[src/rtl/ram_port_arbiter.sv]
// Two-port arbiter sharing one single-port RAM: round-robin with a port-B burst lock,
// one-cycle tagged read return. Optional saturating conflict counter: ARB_CONFLICT_COUNT_EN.
module ram_port_arbiter #(
    parameter int ADDR_W = 8,
    parameter int DATA_W = 16
) (
    input  logic              clk,
    input  logic              reset,
    input  logic              a_req,
    input  logic              a_we,
    input  logic [ADDR_W-1:0] a_addr,
    input  logic [DATA_W-1:0] a_wdata,
    output logic              a_gnt,
    output logic              a_stall,
    output logic              a_rvalid,
    output logic [DATA_W-1:0] a_rdata,
    input  logic              b_req,
    input  logic              b_we,
    input  logic [ADDR_W-1:0] b_addr,
    input  logic [DATA_W-1:0] b_wdata,
    input  logic              b_lock,
    output logic              b_gnt,
    output logic              b_rvalid,
    output logic [DATA_W-1:0] b_rdata,
    output logic              ram_en_read,
    output logic              ram_en_write,
    output logic [ADDR_W-1:0] ram_addr,
    output logic [DATA_W-1:0] ram_wdata,
    input  logic [DATA_W-1:0] ram_rdata,
    output logic [15:0]       conflict_count
);

    typedef enum logic {
        OWNER_A = 1'b0,
        OWNER_B = 1'b1
    } owner_t;

    owner_t            last_owner;
    owner_t            pend_owner;
    logic              lock;
    logic              pend_valid;
    logic [DATA_W-1:0] a_rdata_q;
    logic [DATA_W-1:0] b_rdata_q;
    logic              a_win;
    logic              b_win;
    logic              a_ret;
    logic              b_ret;

    // Outputs are forced to their reset values while reset is high, so a read
    // return landing in a reset cycle is dropped rather than delivered.
    always_comb begin
        a_win = 1'b0;
        b_win = 1'b0;
        if (!reset) begin
            if (lock && b_req) begin
                b_win = 1'b1;
            end else if (a_req && b_req) begin
                if (last_owner == OWNER_B) a_win = 1'b1;
                else                       b_win = 1'b1;
            end else if (a_req) begin
                a_win = 1'b1;
            end else if (b_req) begin
                b_win = 1'b1;
            end
        end
    end

    always_comb begin
        ram_en_read  = 1'b0;
        ram_en_write = 1'b0;
        ram_addr     = '0;
        ram_wdata    = '0;
        if (a_win) begin
            ram_en_read  = ~a_we;
            ram_en_write = a_we;
            ram_addr     = a_addr;
            ram_wdata    = a_wdata;
        end else if (b_win) begin
            ram_en_read  = ~b_we;
            ram_en_write = b_we;
            ram_addr     = b_addr;
            ram_wdata    = b_wdata;
        end
    end

    assign a_gnt    = a_win;
    assign b_gnt    = b_win;
    assign a_stall  = ~reset & a_req & ~a_win;

    assign a_ret    = ~reset & pend_valid & (pend_owner == OWNER_A);
    assign b_ret    = ~reset & pend_valid & (pend_owner == OWNER_B);
    assign a_rvalid = a_ret;
    assign b_rvalid = b_ret;
    assign a_rdata  = reset ? '0 : (a_ret ? ram_rdata : a_rdata_q);
    assign b_rdata  = reset ? '0 : (b_ret ? ram_rdata : b_rdata_q);

    always_ff @(posedge clk) begin
        if (reset) begin
            last_owner <= OWNER_B;
            pend_owner <= OWNER_A;
            pend_valid <= 1'b0;
            lock       <= 1'b0;
            a_rdata_q  <= '0;
            b_rdata_q  <= '0;
        end else begin
            if (a_ret) a_rdata_q <= ram_rdata;
            if (b_ret) b_rdata_q <= ram_rdata;
            pend_valid <= (a_win & ~a_we) | (b_win & ~b_we);
            pend_owner <= b_win ? OWNER_B : OWNER_A;
            if (a_win)      last_owner <= OWNER_A;
            else if (b_win) last_owner <= OWNER_B;
            lock <= b_win & b_lock;
        end
    end

`ifdef ARB_CONFLICT_COUNT_EN
    logic [15:0] conflict_q;

    always_ff @(posedge clk) begin
        if (reset) begin
            conflict_q <= '0;
        end else if (a_req && b_req && conflict_q != '1) begin
            conflict_q <= conflict_q + 16'd1;
        end
    end

    assign conflict_count = conflict_q;
`else
    assign conflict_count = '0;
`endif

endmodule

[config.mk]
export PLATFORM = ihp-sg13g2
export DESIGN_NAME = ram_port_arbiter
export DESIGN_NICKNAME = d
export VERILOG_FILES = /design/src/rtl/ram_port_arbiter.sv
export SDC_FILE = /design/constraint.sdc
export NUM_CORES = 1
export LEC_CHECK = 0
export BUFFER_PORTS_ARGS = -buffer_cell sg13g2_buf_4
export CORE_ASPECT_RATIO = 0.6
export CORE_MARGIN = 18
export CORE_UTILIZATION = 45
export DETAILED_ROUTE_END_ITERATION = 8
export HOLD_SLACK_MARGIN = 0.08
export PLACE_DENSITY = 0.82
export SLEW_MARGIN = 20
export SYNTH_ARGS = -nofsm -noshare
export SYNTH_HDL_FRONTEND = slang
export SYNTH_SLANG_ARGS = --single-unit
[constraint.sdc]
create_clock -name clk -period 0.9 [get_ports clk]
set_input_delay 0.045 -clock clk [delete_from_list [all_inputs] [get_ports clk]]
set_output_delay 0.045 -clock clk [all_outputs]
set_load 0.005 [all_outputs]
==> metrics.csv, run 1 <==
stage,metric,value,unit
status,violations,negative setup slack,
place,portBuffers,133,
floorplanning,chipWidth,156,um
floorplanning,die_h,108,um
job,maxCapViolCount,0,
detailed_routing,wl_metal2,6.80,mm
cts,insertion_delay,0.22,ns
logic_synthesis,avgSynthCellArea,16.7,um2
sta,finalCritPeriodShare,1.25,
detailed_routing,drtIter0Drc,106,
setup_path,worstSetupPathType,flip-flop to output pin,
cts,cts_buffers,9,
setup_path,startpoint_type,flip-flop,
detailed_routing,drt-total-wl,11.7,mm
place,hpwl,9.13,mm
logic_synthesis,yosys_warnings,1,
setup_path,cp.required,0.85,ns
detailed_routing,postRouteAntennaNets,0,
setup_path,crit_buf_inv,2,
cts,clock-sinks,36,
pwr,leakage,155,nW
place,globalplace.congestion,0.596,
cts,cts_tree,done,
pwr,combPwrFrac,0.197,
global_routing,grt-ovfl-total,0,
setup_path,reg2reg_slack,-0.05,ns
finish,fillers,293,
cts,h-tree-depth,3,
pwr,seqPwrFrac,0.601,
sta,finalSetupViolations,75,
setup_path,crit_path_end_kind,output pin,
sta,finalHoldViolations,0,
pwr,p_switching,0.652,mW
place,placed_area,6000,um2
finish,mostFrequentLayoutCells,"buf_4 (138), tiehi (36), dfrbpq_1 (35)",
pwr,internal_power,3.08,mW
finish,area_delta_synth_final,77.6,%
finish,diodes,0,
place,post-place-ws,-0.0404,ns
setup_path,reg2reg_to,a_rdata_q[12],
sta,timing.fmax,0.887,GHz
global_routing,grt_pass1_vias,2330,
floorplanning,row_count,18,
sta,relSlewSlack,0.937,
sta,layout_setup_ws,-0.227,ns
floorplanning,start_util,0.477,
global_routing,grt_start_max_net_pins,9,
setup_path,worstSetupPathDepth,5,
setup_path,endpoint,a_rdata[4],
setup_path,rr_worst_depth,5,
setup_path,critPathArrivalTime,1.08,ns
sta,fin_crit,1.13,ns
setup_path,slowest_stage,mux2_1,
detailed_routing,wl_metal4,195,um
detailed_routing,route.detailed.drc,0,
pwr,vdd_ir_drop_max,23.7,mV
pwr,power.density,544,nW/um2
global_routing,antenna_found_initial,0,
status,outcome,finished with violations,
logic_synthesis,seq_area_frac_synth,0.457,
finish,final_util,0.847,
cts,cts_max_path_buffers,2,
floorplanning,die_area,16800,um2
logic_synthesis,syn_inst,231,
global_routing,grtUsageTotal,0.0940,
setup_path,crit_chain,"nor2b_2, nor2b_2, buf_8, mux2_1, buf_8",
hold_path,hold_path.class,input pin to flip-flop,
setup_path,critical_path.top_delay_family,simple AND/OR/NAND/NOR gates,
setup_path,critPathMaxStageDelay,0.19,ns
setup_path,r2r_start,pend_valid,
logic_synthesis,ys_ff_latch,36,
finish,nNetsFinal,533,
sta,maxSlewViolCount,0,
cts,clk_pin_slew_worst_paths,0.04,ns
setup_path,crit_start,pend_valid,
global_routing,grt_pass1_wl,16.8,mm
floorplanning,io_pins,150,
pwr,clock_power_share,0.203,
finish,layout-drive-gt1-share,0.373,
sta,worst_pin_slew,0.157,ns
sta,finClkSkew,0.00294,ns
place,placed_cells,408,
finish,fin_cells,464,
detailed_routing,firstDrtPassIters,4,
pwr,p_sw_frac,0.175,
logic_synthesis,yosysUniqueCellTypes,21,
sta,rsz0062_at_grt,yes,
sta,fin_tns_setup,-11.54,ns
cts,cts-root-buf,buf_4,
logic_synthesis,syn_area,3860,um2
setup_path,worstPathMaxFanout,8,
detailed_routing,vias,2174,
sta,drv_fanout,0,
floorplanning,core,8100,um2
floorplanning,taps,0,
finish,layout_commonest_cell,buf_4,
finish,fin_area,6860,um2
detailed_routing,route.metal3.wl,4.72,mm
detailed_routing,via_per_inst,4.69,
detailed_routing,wl_per_cell,25.2,um
area by class of cell:
| class | instances | area (um2) | area share |
|---|---|---|---|
| repair buffers | 203 | 2900 | 0.422 |
| inverters | 28 | 158 | 0.0230 |
| flip-flops and latches | 36 | 1770 | 0.257 |
| clock inverters | 4 | 21.8 | 0.00317 |
| tie cells | 52 | 377 | 0.0550 |
| clock buffers | 9 | 131 | 0.0190 |
| multi-input cells | 132 | 1510 | 0.220 |
timing repair:
item | CTS | global route
hold buffers | 21 | 0
pin swaps | 3 | 5
endpoints found under the setup margin | 61 | 71
hold endpoints to repair | 29 | 0
setup buffers | 10 | 15
gates resized for setup | 17 | 20
cells by family (layout without fill, tap and decap cells):
group                  Yosys count  after routing  share of synthesized area
AOI/OAI and AO/OA               29             29                     0.0690
buffers and inverters           61            244                      0.152
DFF                             36             36                      0.457
muxes                           32             32                      0.150
other                            2             52                    0.00376
and+or+nand+nor                 71             71                      0.169
sequential cells by signal (all words and copies together) (netlist names):
register    count
a_rdata_q      16
last_owner      1
pend_valid      1
b_rdata_q      16
pend_owner      1
lock            1
stage by stage:
stage                     hold slack [ns]  total power [mW]
final                               0.111              3.73
after global routing                0.109              3.88
after CTS                          0.0818              3.71
after detailed placement            0.200              2.87
after global placement              0.199              2.86
after floorplan                     0.127              2.52
worst reg2reg max path, stage delays in order (launching register included):
cell and delay, ns:
dfrbpq_1 0.18, nor2b_2 0.11, nor2b_2 0.17, buf_8 0.12, mux2_1 0.18, buf_2 0.09
power by group through the flow:
stage / logic [mW] / clock network, mW / registers (mW)
after global routing: 0.790 / 0.846 / 2.24
after floorplan: 0.262 / 0 / 2.26
final: 0.734 / 0.756 / 2.24
after global placement: 0.595 / 0 / 2.26
after CTS: 0.698 / 0.774 / 2.24
after detailed placement: 0.608 / 0 / 2.26
synthesized netlist by cell type (all sizes together):
library cell,count,area share
a21o,1,0.0033
a21oi,1,0.0023
and2,3,0.0070
buf,33,0.11
dfrbpq,36,0.46
inv,28,0.039
mux2,32,0.15
nand2,3,0.0056
nand2b,2,0.0047
nand3,25,0.059
nand3b,2,0.0066
nor2,1,0.0019
nor2b,35,0.084
o21ai,27,0.063
tiehi,1,0.0019
tielo,1,0.0019
metal layers:
layer,GRT usage,part of all wire,vias to the layer above
Metal4,0,0.017,0
Metal1,-,-,1170
Metal3,0.143,0.40,37
Metal5,0,0,-
Metal2,0.248,0.58,967
worst min path at each step:
stage	startpoint	to	slack, ns	cells after the start
2_1_floorplan	a_we	pend_valid	0.13	1
3_3_place_gp	b_lock	lock	0.20	2
3_5_place_dp	b_lock	lock	0.20	2
4_1_cts	a_req	last_owner	0.08	4
5_1_grt	a_req	last_owner	0.11	4
6_report	a_req	last_owner	0.11	4
No activity file was read; power rests on OpenSTA's default activity.
==> inputs of run 2 (changes only) <==
--- a/config.mk
+++ b/config.mk
@@ -11,7 +11,7 @@
 export CORE_UTILIZATION = 45
 export DETAILED_ROUTE_END_ITERATION = 8
 export HOLD_SLACK_MARGIN = 0.08
-export PLACE_DENSITY = 0.82
+export PLACE_DENSITY_LB_ADDON = 0.15
 export SLEW_MARGIN = 20
 export SYNTH_ARGS = -nofsm -noshare
 export SYNTH_HDL_FRONTEND = slang
==> metrics.csv, run 2 (synthesis gave the netlist of run 1 again) <==
stage,metric,value,unit
status,outcome,finished with violations,
status,violations,negative setup slack,
global_routing,antenna_found_initial,0,
floorplanning,die_h,108,um
sta,finClkSkew,0.00341,ns
detailed_routing,firstDrtPassIters,6,
cts,h-tree-depth,3,
sta,finalHoldViolations,0,
sta,finalCritPeriodShare,1.27,
cts,cts_buffers,9,
floorplanning,chipWidth,156,um
finish,layout_commonest_cell,buf_4,
finish,top_regs,"a_rdata_q x16, b_rdata_q x16",
detailed_routing,wl_per_cell,23.5,um
finish,area_delta_synth_final,78.8,%
pwr,leakage,153,nW
place,placed_cells,408,
floorplanning,start_util,0.477,
setup_path,cp.required,0.85,ns
place,post-place-ws,0.00245,ns
detailed_routing,drt-total-wl,10.8,mm
cts,insertion_delay,0.23,ns
detailed_routing,drtIter0Drc,78,
finish,fin_cells,462,
pwr,p_total,3.74,mW
setup_path,startpoint_type,flip-flop,
cts,clk_pin_slew_worst_paths,0.04,ns
global_routing,grt_pass1_wl,15.6,mm
sta,fin_crit,1.14,ns
global_routing,grtUsageTotal,0.0855,
floorplanning,io_pins,150,
finish,final_util,0.853,
sta,maxSlewViolCount,0,
hold_path,hold_path.class,input pin to flip-flop,
floorplanning,row_count,18,
place,portBuffers,133,
detailed_routing,vias,2108,
cts,cts_tree,done,
detailed_routing,postRouteAntennaNets,0,
sta,finalSetupViolations,72,
place,globalplace.congestion,0.579,
finish,mostFrequentLayoutCells,"buf_4 (138), tiehi (36), dfrbpq_1 (34)",
setup_path,reg2reg_slack,-0.06,ns
cts,cts-root-buf,buf_4,
finish,nNetsFinal,531,
finish,layout-drive-gt1-share,0.377,
setup_path,worstSetupPathType,flip-flop to output pin,
pwr,power.density,542,nW/um2
detailed_routing,route.detailed.drc,0,
job,maxCapViolCount,0,
floorplanning,taps,0,
floorplanning,die_area,16800,um2
pwr,vdd_ir_drop_max,5.10,mV
place,hpwl,8.45,mm
sta,rsz0062_at_grt,yes,
sta,timing.fmax,0.875,GHz
global_routing,grt_pass1_vias,2178,
sta,worst_pin_slew,0.176,ns
setup_path,crit_path_end_kind,output pin,
floorplanning,core,8100,um2
sta,relSlewSlack,0.930,
setup_path,critPathArrivalTime,1.10,ns
cts,cts_max_path_buffers,2,
sta,drv_fanout,0,
setup_path,worstPathMaxFanout,8,
cts,clock-sinks,36,
sta,layout_setup_ws,-0.243,ns
finish,diodes,0,
detailed_routing,via_per_inst,4.56,
global_routing,grt_start_max_net_pins,9,
global_routing,grt-ovfl-total,0,
run 2: path summary, 6_finish.rpt:
check | cells after the start | end | startpoint
worst max-delay path | 5 | ram_wdata[9] | lock
worst min register to register | 2 | a_rdata_q[3] | a_rdata_q[3]
worst min-delay path | 3 | b_rdata_q[9] | reset
worst max register to register | 6 | b_rdata_q[8] | pend_valid
run 2: repair_timing:
item,4_1_cts,5_1_grt
cloned,0,0
endpoints found under the setup margin,62,74
hold buffers,21,0
pin swaps,5,3
gates resized for setup,28,20
setup buffers,7,14
hold endpoints to repair,34,0
run 2: stage by stage:
stage                     hold slack (ns)  cell area (um2)  setup TNS, ns
after detailed placement            0.199             5970              0
after CTS                           0.109             6690         -10.74
after floorplan                     0.127             4230              0
final                               0.132             6910         -12.78
after global placement              0.198             5970              0
after global routing                0.149             6910         -17.91
run 2: final cells by class:
cell class / instances / area [um2]
multi-input combinational: 132 / 1510
fill: 288 / 1190
inverter: 28 / 160
tie: 52 / 377
clock buffer: 9 / 131
timing repair buffer: 201 / 2940
sequential: 36 / 1770
clock inverter: 4 / 21.8
run 2: per-layer routing:
| layer | GRT usage | routed length (um) | part of all wire | vias up |
|---|---|---|---|---|
| Metal1 | - | - | - | 1168 |
| Metal2 | 0.228 | 6340 | 0.58 | 926 |
| Metal3 | 0.129 | 4420 | 0.41 | 14 |
| Metal4 | 0 | 91 | 0.0084 | 0 |
| Metal5 | 0 | 0 | 0 | - |
run 2: worst max-delay path, stage by stage, from the launching register on:
cell and delay [ns]:
dfrbpq_2 0.18, nand2b_2 0.12, a21o_2 0.22, buf_8 0.11, o21ai_1 0.11, buf_4 0.12
run 2: report_power, final:
group	internal, mW	switching (mW)
sequential	2.23	0.00867
combinational	0.483	0.264
clock	0.379	0.375
